==> src/rtl/keypad_pkg.sv <==
// Shared types and helpers for the keypad matrix scanner.
//   scan_state_t : scanner FSM states
//   code_width   : key-code width for a rows x cols matrix
//   encode_key   : linear key code, row-major
package keypad_pkg;

  typedef enum logic [1:0] {
    StScan,
    StDebounce,
    StHeld,
    StRelease
  } scan_state_t;

  function automatic int unsigned code_width(int unsigned rows, int unsigned cols);
    return $clog2(rows * cols);
  endfunction

  function automatic int unsigned encode_key(int unsigned row, int unsigned col,
                                             int unsigned cols);
    return row * cols + col;
  endfunction

endpackage

==> src/rtl/keypad_tick_gen.sv <==
// Row-dwell divider: counts 0..SCAN_DIV-1 and pulses tick_o for one cycle on the last count.
//   clk       : system clock
//   rst_n     : asynchronous active-low reset
//   restart_i : restart the dwell from count 0 on the next clock
//   tick_o    : one-cycle sample strobe
module keypad_tick_gen #(
  parameter int unsigned SCAN_DIV = 1000
) (
  input  logic clk,
  input  logic rst_n,
  input  logic restart_i,
  output logic tick_o
);

  localparam int unsigned DivW = $clog2(SCAN_DIV);

  logic [DivW-1:0] cnt_q, cnt_d;

  assign tick_o = (cnt_q == DivW'(SCAN_DIV - 1));

  always_comb begin
    cnt_d = cnt_q + DivW'(1);
    if (restart_i || tick_o) begin
      cnt_d = '0;
    end
  end

  always_ff @(posedge clk or negedge rst_n) begin
    if (!rst_n) begin
      cnt_q <= '0;
    end else begin
      cnt_q <= cnt_d;
    end
  end

endmodule

==> src/rtl/keypad_matrix_scanner.sv <==
// Debounced row-scan keypad controller for a ROWS x COLS switch matrix.
// Optional auto-repeat while a key is held: define KEYPAD_REPEAT_EN.
//   clk       : system clock
//   rst_n     : asynchronous active-low reset
//   cols      : raw column inputs, active high, asynchronous
//   rows      : one-hot row drive, active high
//   key_valid : key event pending (valid/ready source)
//   key_code  : row*COLS + col of the pending event
//   key_ready : consumer accepts the event
//   press     : a debounced key is currently held
//   overrun   : sticky, an event was dropped while one was pending
module keypad_matrix_scanner
  import keypad_pkg::*;
#(
  parameter int unsigned ROWS         = 4,
  parameter int unsigned COLS         = 3,
  parameter int unsigned SCAN_DIV     = 1000,
  parameter int unsigned DEBOUNCE     = 4,
  parameter int unsigned REPEAT_DELAY = 500,
  parameter int unsigned REPEAT_RATE  = 100,
  localparam int unsigned CODE_W      = code_width(ROWS, COLS)
) (
  input  logic              clk,
  input  logic              rst_n,
  input  logic [COLS-1:0]   cols,
  output logic [ROWS-1:0]   rows,
  output logic              key_valid,
  output logic [CODE_W-1:0] key_code,
  input  logic              key_ready,
  output logic              press,
  output logic              overrun
);

  localparam int unsigned RowW = (ROWS > 1) ? $clog2(ROWS) : 1;
  localparam int unsigned ColW = (COLS > 1) ? $clog2(COLS) : 1;
  localparam int unsigned CntW = $clog2(DEBOUNCE + 1);

  logic [COLS-1:0]   cols_meta_q, cols_sync_q;
  scan_state_t       state_q, state_d;
  logic [RowW-1:0]   row_q, row_d;
  logic [ColW-1:0]   col_q, col_d, win_col;
  logic [CntW-1:0]   cnt_q, cnt_d, cnt_inc;
  logic              valid_q, valid_d, overrun_q, overrun_d;
  logic [CODE_W-1:0] code_q, code_d;
  logic              tick, row_adv, any_col, emit, ev_emit, accept;

  keypad_tick_gen #(
    .SCAN_DIV(SCAN_DIV)
  ) u_tick_gen (
    .clk      (clk),
    .rst_n    (rst_n),
    .restart_i(row_adv),
    .tick_o   (tick)
  );

  // Lowest-index set column wins.
  always_comb begin
    any_col = |cols_sync_q;
    win_col = '0;
    for (int i = int'(COLS) - 1; i >= 0; i--) begin
      if (cols_sync_q[i]) begin
        win_col = ColW'(i);
      end
    end
  end

  always_comb begin
    state_d = state_q;
    row_d   = row_q;
    col_d   = col_q;
    cnt_d   = cnt_q;
    cnt_inc = cnt_q + CntW'(1);
    emit    = 1'b0;
    row_adv = 1'b0;
    if (tick) begin
      case (state_q)
        StScan: begin
          if (!any_col) begin
            row_adv = 1'b1;
          end else begin
            col_d = win_col;
            cnt_d = CntW'(1);
            if (DEBOUNCE == 1) begin
              state_d = StHeld;
              emit    = 1'b1;
            end else begin
              state_d = StDebounce;
            end
          end
        end
        StDebounce: begin
          if (any_col && (win_col == col_q)) begin
            cnt_d = cnt_inc;
            if (cnt_inc == CntW'(DEBOUNCE)) begin
              state_d = StHeld;
              emit    = 1'b1;
            end
          end else begin
            state_d = StScan;
            row_adv = 1'b1;
          end
        end
        StHeld: begin
          if (!any_col) begin
            cnt_d = CntW'(1);
            if (DEBOUNCE == 1) begin
              state_d = StScan;
              row_adv = 1'b1;
            end else begin
              state_d = StRelease;
            end
          end
        end
        StRelease: begin
          if (any_col) begin
            state_d = StHeld;
          end else begin
            cnt_d = cnt_inc;
            if (cnt_inc == CntW'(DEBOUNCE)) begin
              state_d = StScan;
              row_adv = 1'b1;
            end
          end
        end
        default: state_d = StScan;
      endcase
    end
    if (row_adv) begin
      row_d = (row_q == RowW'(ROWS - 1)) ? '0 : row_q + RowW'(1);
    end
  end

`ifdef KEYPAD_REPEAT_EN
  localparam int unsigned RepW = $clog2(REPEAT_DELAY + REPEAT_RATE + 1);

  logic [RepW-1:0] rep_q, rep_d, rep_inc;
  logic            rep_emit;

  // Counts held ticks; after the first repeat it folds back to REPEAT_DELAY so
  // every later repeat lands REPEAT_RATE ticks apart.
  always_comb begin
    rep_d    = rep_q;
    rep_emit = 1'b0;
    rep_inc  = rep_q + RepW'(1);
    if ((state_q != StHeld) || (state_d != StHeld)) begin
      rep_d = '0;
    end else if (tick) begin
      if (rep_inc == RepW'(REPEAT_DELAY)) begin
        rep_emit = 1'b1;
        rep_d    = rep_inc;
      end else if (rep_inc == RepW'(REPEAT_DELAY + REPEAT_RATE)) begin
        rep_emit = 1'b1;
        rep_d    = RepW'(REPEAT_DELAY);
      end else begin
        rep_d = rep_inc;
      end
    end
  end

  always_ff @(posedge clk or negedge rst_n) begin
    if (!rst_n) begin
      rep_q <= '0;
    end else begin
      rep_q <= rep_d;
    end
  end

  assign ev_emit = emit | rep_emit;
`else
  logic unused_repeat_cfg;
  assign unused_repeat_cfg = ^{REPEAT_DELAY, REPEAT_RATE};
  assign ev_emit = emit;
`endif

  // Event slot: a new event replaces a pending one only when it is being accepted.
  always_comb begin
    accept    = valid_q && key_ready;
    valid_d   = valid_q;
    code_d    = code_q;
    overrun_d = overrun_q;
    if (accept) begin
      valid_d = 1'b0;
    end
    if (ev_emit) begin
      if (!valid_q || accept) begin
        valid_d = 1'b1;
        code_d  = CODE_W'(encode_key(32'(row_q), 32'(col_d), COLS));
      end else begin
        overrun_d = 1'b1;
      end
    end
  end

  always_ff @(posedge clk or negedge rst_n) begin
    if (!rst_n) begin
      cols_meta_q <= '0;
      cols_sync_q <= '0;
      state_q     <= StScan;
      row_q       <= '0;
      col_q       <= '0;
      cnt_q       <= '0;
      valid_q     <= 1'b0;
      code_q      <= '0;
      overrun_q   <= 1'b0;
    end else begin
      cols_meta_q <= cols;
      cols_sync_q <= cols_meta_q;
      state_q     <= state_d;
      row_q       <= row_d;
      col_q       <= col_d;
      cnt_q       <= cnt_d;
      valid_q     <= valid_d;
      code_q      <= code_d;
      overrun_q   <= overrun_d;
    end
  end

  assign rows      = ROWS'(1) << row_q;
  assign key_valid = valid_q;
  assign key_code  = code_q;
  assign press     = (state_q == StHeld) || (state_q == StRelease);
  assign overrun   = overrun_q;

endmodule
==> config.mk <==
export PLATFORM = asap7
export DESIGN_NAME = keypad_matrix_scanner
export DESIGN_NICKNAME = d
export VERILOG_FILES = /design/src/rtl/keypad_pkg.sv /design/src/rtl/keypad_tick_gen.sv /design/src/rtl/keypad_matrix_scanner.sv
export SDC_FILE = /design/constraint.sdc
export NUM_CORES = 1
export LEC_CHECK = 0
export BUFFER_PORTS_ARGS = -buffer_cell BUFx4_ASAP7_75t_R
export CORE_MARGIN = 1.5
export CORE_UTILIZATION = 55
export CORNER = WC
export CTS_CLUSTER_SIZE = 40
export DETAILED_ROUTE_END_ITERATION = 8
export MAX_ROUTING_LAYER = M5
export PLACE_DENSITY = 0.84
export SETUP_SLACK_MARGIN = 20.0
export SLEW_MARGIN = 40
export SYNTH_ARGS = -nofsm -noshare
export SYNTH_HDL_FRONTEND = slang
export SYNTH_HIERARCHICAL = 1
export SYNTH_MINIMUM_KEEP_SIZE = 0
export SYNTH_SLANG_ARGS = --single-unit
==> constraint.sdc <==
# times in ps, capacitances in fF
create_clock -name clk -period 1010 [get_ports clk]
set_input_delay 101 -clock clk [delete_from_list [all_inputs] [get_ports clk]]
set_output_delay 101 -clock clk [all_outputs]
set_load 0.5 [all_outputs]
==> results.sh, run 1 <==
export IMPL_outcome="finished, final reports clean"
export IMPL_first_pass_iters=2
export IMPL_io_pins=17
export IMPL_grt_pass1_vias=1515
export IMPL_dieHeight_um=9.85
export IMPL_utilization=0.675
export IMPL_ctsHoldBuffers=0
export IMPL_syn2layout_area_growth_pct=15.2
export IMPL_dieWidth_um=9.85
export IMPL_fin_cells=268
export IMPL_clk_pin_slew_worst_paths_ps=42
export IMPL_num_nets_final=225
export IMPL_num_antenna_cells=0
export IMPL_vias_per_cell=6.25
export IMPL_io_buffers=16
export IMPL_post_dp_hpwl_um=286
export IMPL_worstMarginPinSlew_ps=152
export IMPL_cp_required_ps=1080
export IMPL_routed_wl_um=378
export IMPL_cts_tree="built"
export IMPL_synth_distinct_cells=36
export IMPL_syn_cell_area_um2=25.8
export IMPL_r2r_slack_ps=344
export IMPL_cts_sinks=31
export IMPL_wl_m2_um=145
export IMPL_slew_viol_final=0
export IMPL_wl_per_cell_um=1.41
export IMPL_dr_total_vias=1675
export IMPL_ant_nets=0
export IMPL_fin_tns_setup_ps=0
export IMPL_setup_viol=0
export IMPL_hold_class="input port to flop"
export IMPL_ys_seq_area_frac=0.455
export IMPL_placed_cells=260
export IMPL_std_cell_rows=24
export IMPL_synth_async_reset_ratio=1.00
export IMPL_drc=0
export IMPL_clk_latency_ps=76
export IMPL_routed_wl_m4_um=35
export IMPL_synth_warnings=33
export IMPL_worstSetupStartpointType="flop"
export IMPL_synth_seq_cells=31
export IMPL_clock_skew_ps=7.04
export IMPL_cts_root_buf="BUFx2"
export IMPL_cp_max_fo=11
export IMPL_grt_pass1_wl_um=666
export IMPL_cts_max_path_buffers=2
export IMPL_max_freq_mhz=1500
export IMPL_drt_iter0_markers=16
export IMPL_htree_levels=2
export IMPL_r2r_start="u_tick_gen/cnt_q[0]$_DFF_PN0_"
export IMPL_grt_max_degree=32
export IMPL_period_minus_slack_ps=666
export IMPL_grt_overflow=0
export IMPL_worstSetupPathType="flop to flop"
export IMPL_syn_area_per_cell_um2=0.146
export IMPL_grt_usage=0.0669
export IMPL_hold_violations=0
export IMPL_maxCapViolations=0
export IMPL_layout_common_cells="31 x DFFASRHQNx1, 31 x TIEHIx1, 22 x INVx1"
export IMPL_core_area_um2=44.1
export IMPL_pwr_density_cell_mw_per_mm2=1370
export IMPL_r2r_end="key_code[1]$_DFFE_PN0P_"
export IMPL_place_gp_congestion=0.571
export IMPL_post_route_period_util=0.660
export IMPL_route_m3_wl_um=186
export IMPL_rsz0062_at_grt="no"
export IMPL_cts_resized_gates=0
export IMPL_crit_path_end_kind="flop"
export IMPL_crit_path_end="key_code[1]$_DFFE_PN0P_"
export IMPL_leakagePower_nw=329
export IMPL_startpoint="u_tick_gen/cnt_q[0]$_DFF_PN0_"
export IMPL_start_util=0.586
export IMPL_slew_headroom=0.526
export IMPL_irDropWorstVdd_mv=0.397
export IMPL_dieArea_um2=97.1
export IMPL_arrival_ps=736
export IMPL_netlist_instances=177
export IMPL_synth_ff_type="DFFASRHQNx1"
export IMPL_layout_drive_gt1_share=0.323
export IMPL_cts_setup_buffers=0
export IMPL_worstRegToRegCells=8
export IMPL_cts_made_buffers=5
-- sequential cells by signal, indices dropped and copies added (netlist names) --
register and count:
cnt_q 3, col_q 2, cols_meta_q 3, cols_sync_q 3
key_code 4, key_valid 1, overrun 1, row_q 2
state_q 2, u_tick_gen/cnt_q 10
-- how the worst min path moves through the flow --
| stage | startpoint | cells past startpoint | endpoint | slack, ps |
|---|---|---|---|---|
| detailed placement | cols_meta_q[1]$_DFF_PN0_ | 1 | cols_sync_q[1]$_DFF_PN0_ | 68 |
| global route | cols[1] | 1 | cols_meta_q[1]$_DFF_PN0_ | 24 |
| finish | cols[1] | 1 | cols_meta_q[1]$_DFF_PN0_ | 32 |
| global placement | cols_meta_q[2]$_DFF_PN0_ | 1 | cols_sync_q[2]$_DFF_PN0_ | 67 |
| CTS | cols[1] | 1 | cols_meta_q[1]$_DFF_PN0_ | 29 |
| floorplan | cols_meta_q[0]$_DFF_PN0_ | 1 | cols_sync_q[0]$_DFF_PN0_ | 67 |
-- worst max-delay path, cell delays in order, from the launching register on --
cell and delay [ps]:
DFFASRHQNx1 122, OR3x1 70, OR4x1 88, INVx1 85
NAND2x2 39, OR5x1 77, AO31x2 51, OR5x1 71
OA211x2 55
-- cell usage after synthesis, drive strengths merged, types with 3 or more instances --
library cell  number  share of area
BUF               10          0.042
AND3              10          0.034
OR5                4          0.019
AND4               7          0.030
AND2              10          0.034
OR3                7          0.024
OR2               10          0.035
OR4                4          0.017
XOR2               3          0.019
OAI21              8          0.036
NOR2               7          0.024
OA211              3          0.014
AO21               8          0.027
INV               22          0.037
NAND2             10          0.038
OA21               7          0.028
AO32               3          0.014
DFFASRHQN         31           0.45
-- per-layer routing --
layer | vias to the layer above | share of wire | track usage
M1 | 654 | - | -
M5 | 0 | 0.026 | 0.0214
M2 | 915 | 0.38 | 0.114
M4 | 12 | 0.093 | 0.0199
M7 | - | 0 | -
M3 | 94 | 0.49 | 0.0969
M6 | 0 | 0 | -
-- metrics by stage --
| step | hold slack, ps | power (mW) | cell area, um^2 | worst slack [ps] |
|---|---|---|---|---|
| global placement | 67.2 | 0.0234 | 29.0 | 361 |
| floorplan | 67.2 | 0.0221 | 27.1 | 394 |
| finish | 32.0 | 0.0406 | 29.8 | 344 |
| detailed placement | 67.8 | 0.0234 | 29.0 | 352 |
| CTS | 28.7 | 0.0409 | 29.8 | 345 |
| global route | 24.0 | 0.0422 | 29.8 | 326 |
-- logic make-up after synthesis --
group                     after synthesis  synth area share
and+or+nand+nor                        72             0.273
xor gates and xnor gates                5            0.0310
other                                   2           0.00339
AOI/OAI and AO/OA                      35             0.158
DFF                                    31             0.455
buffers and inverters                  32            0.0796
-- cell type report --
type	count	area, um^2
clock buffer	8	0.714
fill	250	14.3
inverter	22	0.962
multi-input combinational	112	11.9
sequential	31	11.8
tap	48	1.40
tie	31	1.36
timing repair buffer	16	1.63
-- power by group --
| group | internal [mW] | switching [mW] | total (mW) | leakage [nW] |
|---|---|---|---|---|
| clock network | 0.00866 | 0.00915 | 0.0178 | 10.8 |
| registers | 0.0191 | 0.000401 | 0.0196 | 67.7 |
| logic | 0.00118 | 0.00175 | 0.00319 | 251 |
| total | 0.0290 | 0.0113 | 0.0406 | 329 |
Note: power is estimated with default switching activity, not from simulation.
==> run 2, diff against run 1 <==
--- a/config.mk
+++ b/config.mk
@@ -5,14 +5,15 @@
 export SDC_FILE = /design/constraint.sdc
 export NUM_CORES = 1
 export LEC_CHECK = 0
+export ABC_AREA = 1
 export BUFFER_PORTS_ARGS = -buffer_cell BUFx4_ASAP7_75t_R
 export CORE_MARGIN = 1.5
-export CORE_UTILIZATION = 55
+export CORE_UTILIZATION = 54
 export CORNER = WC
 export CTS_CLUSTER_SIZE = 40
 export DETAILED_ROUTE_END_ITERATION = 8
 export MAX_ROUTING_LAYER = M5
-export PLACE_DENSITY = 0.84
+export PLACE_DENSITY = 0.85
 export SETUP_SLACK_MARGIN = 20.0
 export SLEW_MARGIN = 40
 export SYNTH_ARGS = -nofsm -noshare
==> constraint.sdc (replaced) <==
# times in ps, capacitances in fF
create_clock -name clk -period 575 [get_ports clk]
set_input_delay 57.5 -clock clk [delete_from_list [all_inputs] [get_ports clk]]
set_output_delay 57.5 -clock clk [all_outputs]
set_load 0.5 [all_outputs]
==> run 2 against run 1 <==
Compared with the run above:
- global-route usage grew 0.32 points
- clock power grew 31%
- hold slack lost 15 ps
- via count grew 9.3%
- core utilization shrank 1.5 points
- clock skew shrank 0.31 ps
- clock-buffer cell count shrank 2
- maximum frequency grew 29%
==> results.sh, run 2 <==
export IMPL_cts_max_path_buffers=2
export IMPL_max_freq_mhz=1930
export IMPL_num_nets_final=287
export IMPL_htree_levels=2
export IMPL_rsz0062_at_grt="no"
export IMPL_grt_pass1_wl_um=775
export IMPL_worst_slack_ps=56.8
export IMPL_hold_violations=0
export IMPL_maxCapViolations=0
export IMPL_clk_pin_slew_worst_paths_ps=40
export IMPL_outcome="finished, final reports clean"
export IMPL_synth_top_cells_by_area="DFFASRHQNx1 39%, OAI21x1 13%, NOR2x1 6.9%"
export IMPL_dieWidth_um=10.5
export IMPL_synth_seq_cells=31
export IMPL_irDropWorstVdd_mv=0.510
export IMPL_layout_commonest_cell="INVx1"
export IMPL_leakagePower_nw=398
export IMPL_syn2layout_area_growth_pct=18.0
export IMPL_synth_ff_type="DFFASRHQNx1"
export IMPL_layout_drive_gt1_share=0.264
export IMPL_r2r_slack_ps=57
export IMPL_synth_warnings=33
export IMPL_first_pass_iters=4
export IMPL_period_minus_slack_ps=518
export IMPL_dp_slack_ps=52.2
export IMPL_setup_viol=0
export IMPL_syn_cell_area_um2=30.4
export IMPL_drc=0
export IMPL_cts_made_buffers=5
export IMPL_hold_slack_ps=17.1
export IMPL_ys_seq_area_frac=0.387
export IMPL_netlist_instances=217
export IMPL_largest_register_ffs=10
export IMPL_worstMarginPinSlew_ps=148
export IMPL_place_gp_congestion=0.570
export IMPL_grt_overflow=0
export IMPL_post_dp_hpwl_um=349
export IMPL_netlist_area_leader_share=0.387
export IMPL_clk_latency_ps=74
export IMPL_syn_area_per_cell_um2=0.140
export IMPL_post_route_period_util=0.901
export IMPL_yosysTopAreaCell="DFFASRHQNx1"
export IMPL_worstSetupStartpointType="flop"
export IMPL_regMostFlops="u_tick_gen/cnt_q"
export IMPL_layout_common_cells="36 x INVx1, 33 x OAI21x1, 31 x DFFASRHQNx1, 31 x TIEHIx1, 24 x NOR2x1"
export IMPL_dr_total_vias=1831
export IMPL_synth_top_cells_by_count="36 x INVx1, 33 x OAI21x1, 31 x DFFASRHQNx1, 24 x NOR2x1, 17 x NAND2x1"
export IMPL_cts_sinks=31
export IMPL_arrival_ps=563
export IMPL_synth_async_reset_ratio=1.00
export IMPL_cts_tree="built"
export IMPL_vias_per_cell=5.48
export IMPL_std_cell_rows=27
export IMPL_worstSetupPathType="flop to flop"
export IMPL_num_antenna_cells=0
export IMPL_hold_class="input port to flop"
export IMPL_pwr_density_cell_mw_per_mm2=1820
export IMPL_dieHeight_um=10.5
export IMPL_slew_headroom=0.538
export IMPL_cp_max_fo=5
export IMPL_io_pins=17
export IMPL_synth_distinct_cells=26
export IMPL_grt_usage=0.0702
export IMPL_nFillCells=276
export IMPL_cts_resized_gates=0
export IMPL_drt_iter0_markers=13
export IMPL_fin_tns_setup_ps=0
export IMPL_grt_max_degree=32
export IMPL_crit_path_end_kind="flop"
export IMPL_cts_root_buf="BUFx2"
export IMPL_dieArea_um2=110
export IMPL_synth_most_common_cell="INVx1"
export IMPL_clock_skew_ps=6.73
export IMPL_grt_pass1_vias=1809
export IMPL_ant_nets=0
export IMPL_core_area_um2=54.3
export IMPL_cp_required_ps=619
export IMPL_start_util=0.560
export IMPL_io_buffers=16
export IMPL_wl_per_cell_um=1.31
export IMPL_routed_wl_um=436
export IMPL_slew_viol_final=0
[run 2: logic make-up after synthesis]
| family | after synthesis | synth area share |
|---|---|---|
| buffers and inverters | 46 | 0.0878 |
| other | 2 | 0.00288 |
| AOI/OAI and AO/OA | 52 | 0.196 |
| and+or+nand+nor | 80 | 0.294 |
| xor gates and xnor gates | 6 | 0.0321 |
| DFF | 31 | 0.387 |
[run 2: through the flow]
step / utilization / power [mW] / cells / instance area, um^2
finish: 0.660 / 0.0653 / 334 / 35.9
global route: 0.660 / 0.0682 / 334 / 35.9
detailed placement: 0.632 / 0.0420 / 314 / 34.3
global placement: 0.632 / 0.0419 / 314 / 34.3
floorplan: - / 0.0396 / 246 / 31.7
CTS: 0.645 / 0.0653 / 324 / 35.1
[run 2: what timing repair did]
action | CTS | global route
hold endpoints to repair | 34 | 0
setup endpoints to repair | 0 | 4
hold buffers | 4 | 0
setup buffers | 0 | 8
[run 2: area by class of cell]
| type | count | area, um^2 | share of cell area |
|---|---|---|---|
| inverter | 41 | 1.91 | 0.0533 |
| clock buffer | 6 | 0.437 | 0.0122 |
| multi-input combinational | 138 | 15.9 | 0.443 |
| tap | 54 | 1.57 | 0.0439 |
| tie | 31 | 1.36 | 0.0378 |
| sequential | 31 | 11.8 | 0.328 |
| timing repair buffer | 33 | 2.95 | 0.0821 |
[run 2: worst paths after layout]
| check | startpoint | endpoint | depth (start not counted) |
|---|---|---|---|
| max | cols_sync_q[1]$_DFF_PN0_ | u_tick_gen/cnt_q[9]$_DFF_PN0_ | 12 |
| min | cols[0] | cols_meta_q[0]$_DFF_PN0_ | 2 |
| max reg2reg | cols_sync_q[1]$_DFF_PN0_ | u_tick_gen/cnt_q[9]$_DFF_PN0_ | 12 |
| min reg2reg | cols_meta_q[1]$_DFF_PN0_ | cols_sync_q[1]$_DFF_PN0_ | 1 |
| max in group asynchronous | rst_n | cols_sync_q[1]$_DFF_PN0_ | 2 |
| min in group asynchronous | rst_n | u_tick_gen/cnt_q[6]$_DFF_PN0_ | 2 |
[run 2: power breakdown]
part	leakage [nW]	internal (mW)	switching, mW
logic	324	0.00276	0.00443
registers	68.0	0.0338	0.000568
clock network	5.66	0.00826	0.0151
total	398	0.0448	0.0200
[run 2: critical path: stages, from the launching register on]
cell and delay (ps):
DFFASRHQNx1 126, BUFx3 49, OAI21x1 30, OAI21x1 30
NOR2x2 27, NOR2x2 22, OAI21x1 25, INVx1 23
INVx1 20, OAI21x1 29, BUFx3 45, BUFx3 40
AOI21x1 21
[run 2: layer usage]
layer | GRT usage | part of all wire | wire [um]
M7 | - | 0 | 0
M6 | - | 0 | 0
M5 | 0.0234 | 0.028 | 12
M4 | 0.0168 | 0.076 | 33
M3 | 0.0988 | 0.48 | 209
M2 | 0.125 | 0.42 | 181
==> run 3, diff against run 2 <==
--- a/config.mk
+++ b/config.mk
@@ -8,16 +8,15 @@
 export ABC_AREA = 1
 export BUFFER_PORTS_ARGS = -buffer_cell BUFx4_ASAP7_75t_R
 export CORE_MARGIN = 1.5
-export CORE_UTILIZATION = 54
+export CORE_UTILIZATION = 45
 export CORNER = WC
+export CTS_CLUSTER_DIAMETER = 50
 export CTS_CLUSTER_SIZE = 40
 export DETAILED_ROUTE_END_ITERATION = 8
 export MAX_ROUTING_LAYER = M5
-export PLACE_DENSITY = 0.85
+export PLACE_DENSITY = 0.75
 export SETUP_SLACK_MARGIN = 20.0
 export SLEW_MARGIN = 40
 export SYNTH_ARGS = -nofsm -noshare
 export SYNTH_HDL_FRONTEND = slang
-export SYNTH_HIERARCHICAL = 1
-export SYNTH_MINIMUM_KEEP_SIZE = 0
 export SYNTH_SLANG_ARGS = --single-unit
==> run 3 against run 2 <==
Compared with the run above:
- global-route usage down 1.2 points
- sequential share of layout area up 2.5 points
- register-to-register slack better by 80 ps
- core utilization down 10 points
- area after synthesis down 7.4%
- die area up 7.9%
- clock power up 33%
- critical path type unchanged
==> results.sh, run 3 <==
export IMPL_outcome="finished, final reports clean"
export IMPL_setup_viol=0
export IMPL_layout_common_cells="34 x INVx1, 31 x DFFASRHQNx1, 31 x TIEHIx1"
export IMPL_start_util=0.472
export IMPL_fin_tns_setup_ps=0
export IMPL_synth_fa_ha_area_frac=0
export IMPL_clk_pin_slew_worst_paths_ps=43
export IMPL_num_nets_final=263
export IMPL_regMostFlops="u_tick_gen.cnt_q"
export IMPL_netlist_area_leader_share=0.417
export IMPL_routed_wl_m4_um=26
export IMPL_post_dp_hpwl_um=334
export IMPL_cts_made_buffers=5
export IMPL_netlist_instances=203
export IMPL_cp_max_fo=12
export IMPL_io_buffers=16
export IMPL_syn_area_per_cell_um2=0.139
export IMPL_max_freq_mhz=2280
export IMPL_std_cell_rows=28
export IMPL_cts_sinks=31
export IMPL_core_area_um2=59.6
export IMPL_synth_comb_area_leader="simple AND/OR/NAND/NOR gates"
export IMPL_slew_headroom=0.655
export IMPL_hold_violations=0
export IMPL_grt_pass1_wl_um=697
export IMPL_maxCapViolations=0
export IMPL_synth_async_reset_ratio=1.00
export IMPL_vias_per_cell=5.41
export IMPL_synth_seq_cells=31
export IMPL_drt_iter0_markers=33
export IMPL_layout_commonest_cell="INVx1"
export IMPL_synth_ff_type="DFFASRHQNx1"
export IMPL_layout_drive_gt1_share=0.271
export IMPL_io_pins=17
export IMPL_synth_most_common_cell="INVx1"
export IMPL_grt_pass1_vias=1620
export IMPL_pwr_density_cell_mw_per_mm2=2090
export IMPL_leakagePower_nw=379
export IMPL_hold_path_depth=2
export IMPL_worstRegToRegCells=8
export IMPL_drc=0
export IMPL_arrival_ps=485
export IMPL_clock_skew_ps=6.81
export IMPL_synth_warnings=1
export IMPL_hold_class="input port to flop"
export IMPL_yosys_area_share_simple=0.276
export IMPL_synth_top_cells_by_count="34 x INVx1, 31 x DFFASRHQNx1, 23 x NOR2x1, 16 x AOI21x1"
export IMPL_clk_latency_ps=74
export IMPL_synth_compound_area_frac=0.183
export IMPL_post_route_period_util=0.762
export IMPL_worstMarginPinSlew_ps=111
export IMPL_first_pass_iters=3
export IMPL_cts_max_path_buffers=2
export IMPL_route_m3_wl_um=196
export IMPL_largest_register_ffs=10
export IMPL_grt_max_degree=32
export IMPL_syn_cell_area_um2=28.2
export IMPL_rsz0062_at_grt="no"
export IMPL_syn2layout_area_growth_pct=18.3
export IMPL_cts_setup_buffers=0
export IMPL_grt_usage=0.0582
export IMPL_ant_nets=0
export IMPL_synth_top_cells_by_area="DFFASRHQNx1 42%, NOR2x1 7.1%, AOI21x1 6.6%"
export IMPL_crit_path_end_kind="flop"
export IMPL_worstSetupStartpointType="flop"
export IMPL_wl_per_cell_um=1.31
export IMPL_dieArea_um2=119
export IMPL_irDropWorstVdd_mv=0.668
export IMPL_cp_required_ps=622
export IMPL_num_antenna_cells=0
export IMPL_grt_overflow=0
export IMPL_utilization=0.559
export IMPL_period_minus_slack_ps=438
export IMPL_ys_seq_area_frac=0.417
export IMPL_synthXorXnorAreaFrac=0.0342
export IMPL_htree_levels=2
export IMPL_wl_m2_um=174
export IMPL_synth_distinct_cells=26
export IMPL_place_gp_congestion=0.545
export IMPL_dr_total_vias=1698
export IMPL_cts_tree="built"
export IMPL_dieWidth_um=10.9
export IMPL_dieHeight_um=10.9
export IMPL_routed_wl_um=411
export IMPL_worstSetupPathType="flop to flop"
export IMPL_cts_root_buf="BUFx2"
export IMPL_yosysTopAreaCell="DFFASRHQNx1"
export IMPL_slew_viol_final=0
-- run 3: final timing paths --
kind	slack, ps	startpoint	endpoint
min reg2reg	62	cols_meta_q[1]$_DFF_PN0_	cols_sync_q[1]$_DFF_PN0_
min	16	cols[0]	cols_meta_q[0]$_DFF_PN0_
max	137	u_tick_gen.cnt_q[0]$_DFF_PN0_	key_code[1]$_DFFE_PN0P_
max reg2reg	137	u_tick_gen.cnt_q[0]$_DFF_PN0_	key_code[1]$_DFFE_PN0P_
max in group asynchronous	520	rst_n	u_tick_gen.cnt_q[5]$_DFF_PN0_
min in group asynchronous	18	rst_n	col_q[1]$_DFF_PN0_
-- run 3: report_power, final --
| group | total, mW | switching [mW] | internal [mW] |
|---|---|---|---|
| clock network | 0.0311 | 0.0158 | 0.0152 |
| registers | 0.0333 | 0.000395 | 0.0329 |
| logic | 0.00507 | 0.00327 | 0.00150 |
-- run 3: what timing repair did --
item	CTS	global route
hold endpoints to repair	34	0
resized for setup	0	0
hold buffers	4	0
-- run 3: worst max-delay path: stages, from the launching register on --
cell	delay, ps
DFFASRHQNx1	116
NOR2x2	40
NAND3x2	41
NOR2x2	63
NAND2x1	54
AOI21x1	24
NOR2x1	29
NOR2x1	23
OAI21x1	19
-- run 3: layer usage --
metal | GRT usage | up-vias | part of all wire
M4 | 0.0150 | 12 | 0.063
M2 | 0.102 | 927 | 0.42
M1 | - | 699 | -
M6 | - | 0 | 0
M5 | 0.0189 | 0 | 0.032
M7 | - | - | 0
M3 | 0.0835 | 60 | 0.48
-- run 3: logic make-up (layout without fill, tap and decap cells) --
logic type,after synthesis,count (layout)
AO/OA/AOI/OAI,48,48
buffers and inverters,44,69
AND/OR/NAND/NOR,73,73
flip-flops,31,31
XOR/XNOR,6,6
other,1,31
-- run 3: area by class of cell --
cell class | count | area, um^2
clock buffer | 8 | 0.714
fill | 317 | 26.3
inverter | 41 | 2.03
multi-input combinational | 127 | 13.9
sequential | 31 | 11.8
tap | 56 | 1.63
tie | 31 | 1.36
timing repair buffer | 20 | 1.92
-- run 3: metrics by stage --
| step | cells | total power, mW | setup slack (ps) | cell area, um^2 | hold slack, ps |
|---|---|---|---|---|---|
| floorplan | 233 | 0.0372 | 173 | 29.5 | 29.3 |
| global placement | 302 | 0.0390 | 140 | 32.3 | 67.3 |
| detailed placement | 302 | 0.0391 | 139 | 32.3 | 67.9 |
| CTS | 314 | 0.0704 | 133 | 33.3 | 10.8 |
| global route | 314 | 0.0722 | 115 | 33.3 | 8.24 |
| finish | 314 | 0.0694 | 137 | 33.3 | 15.9 |
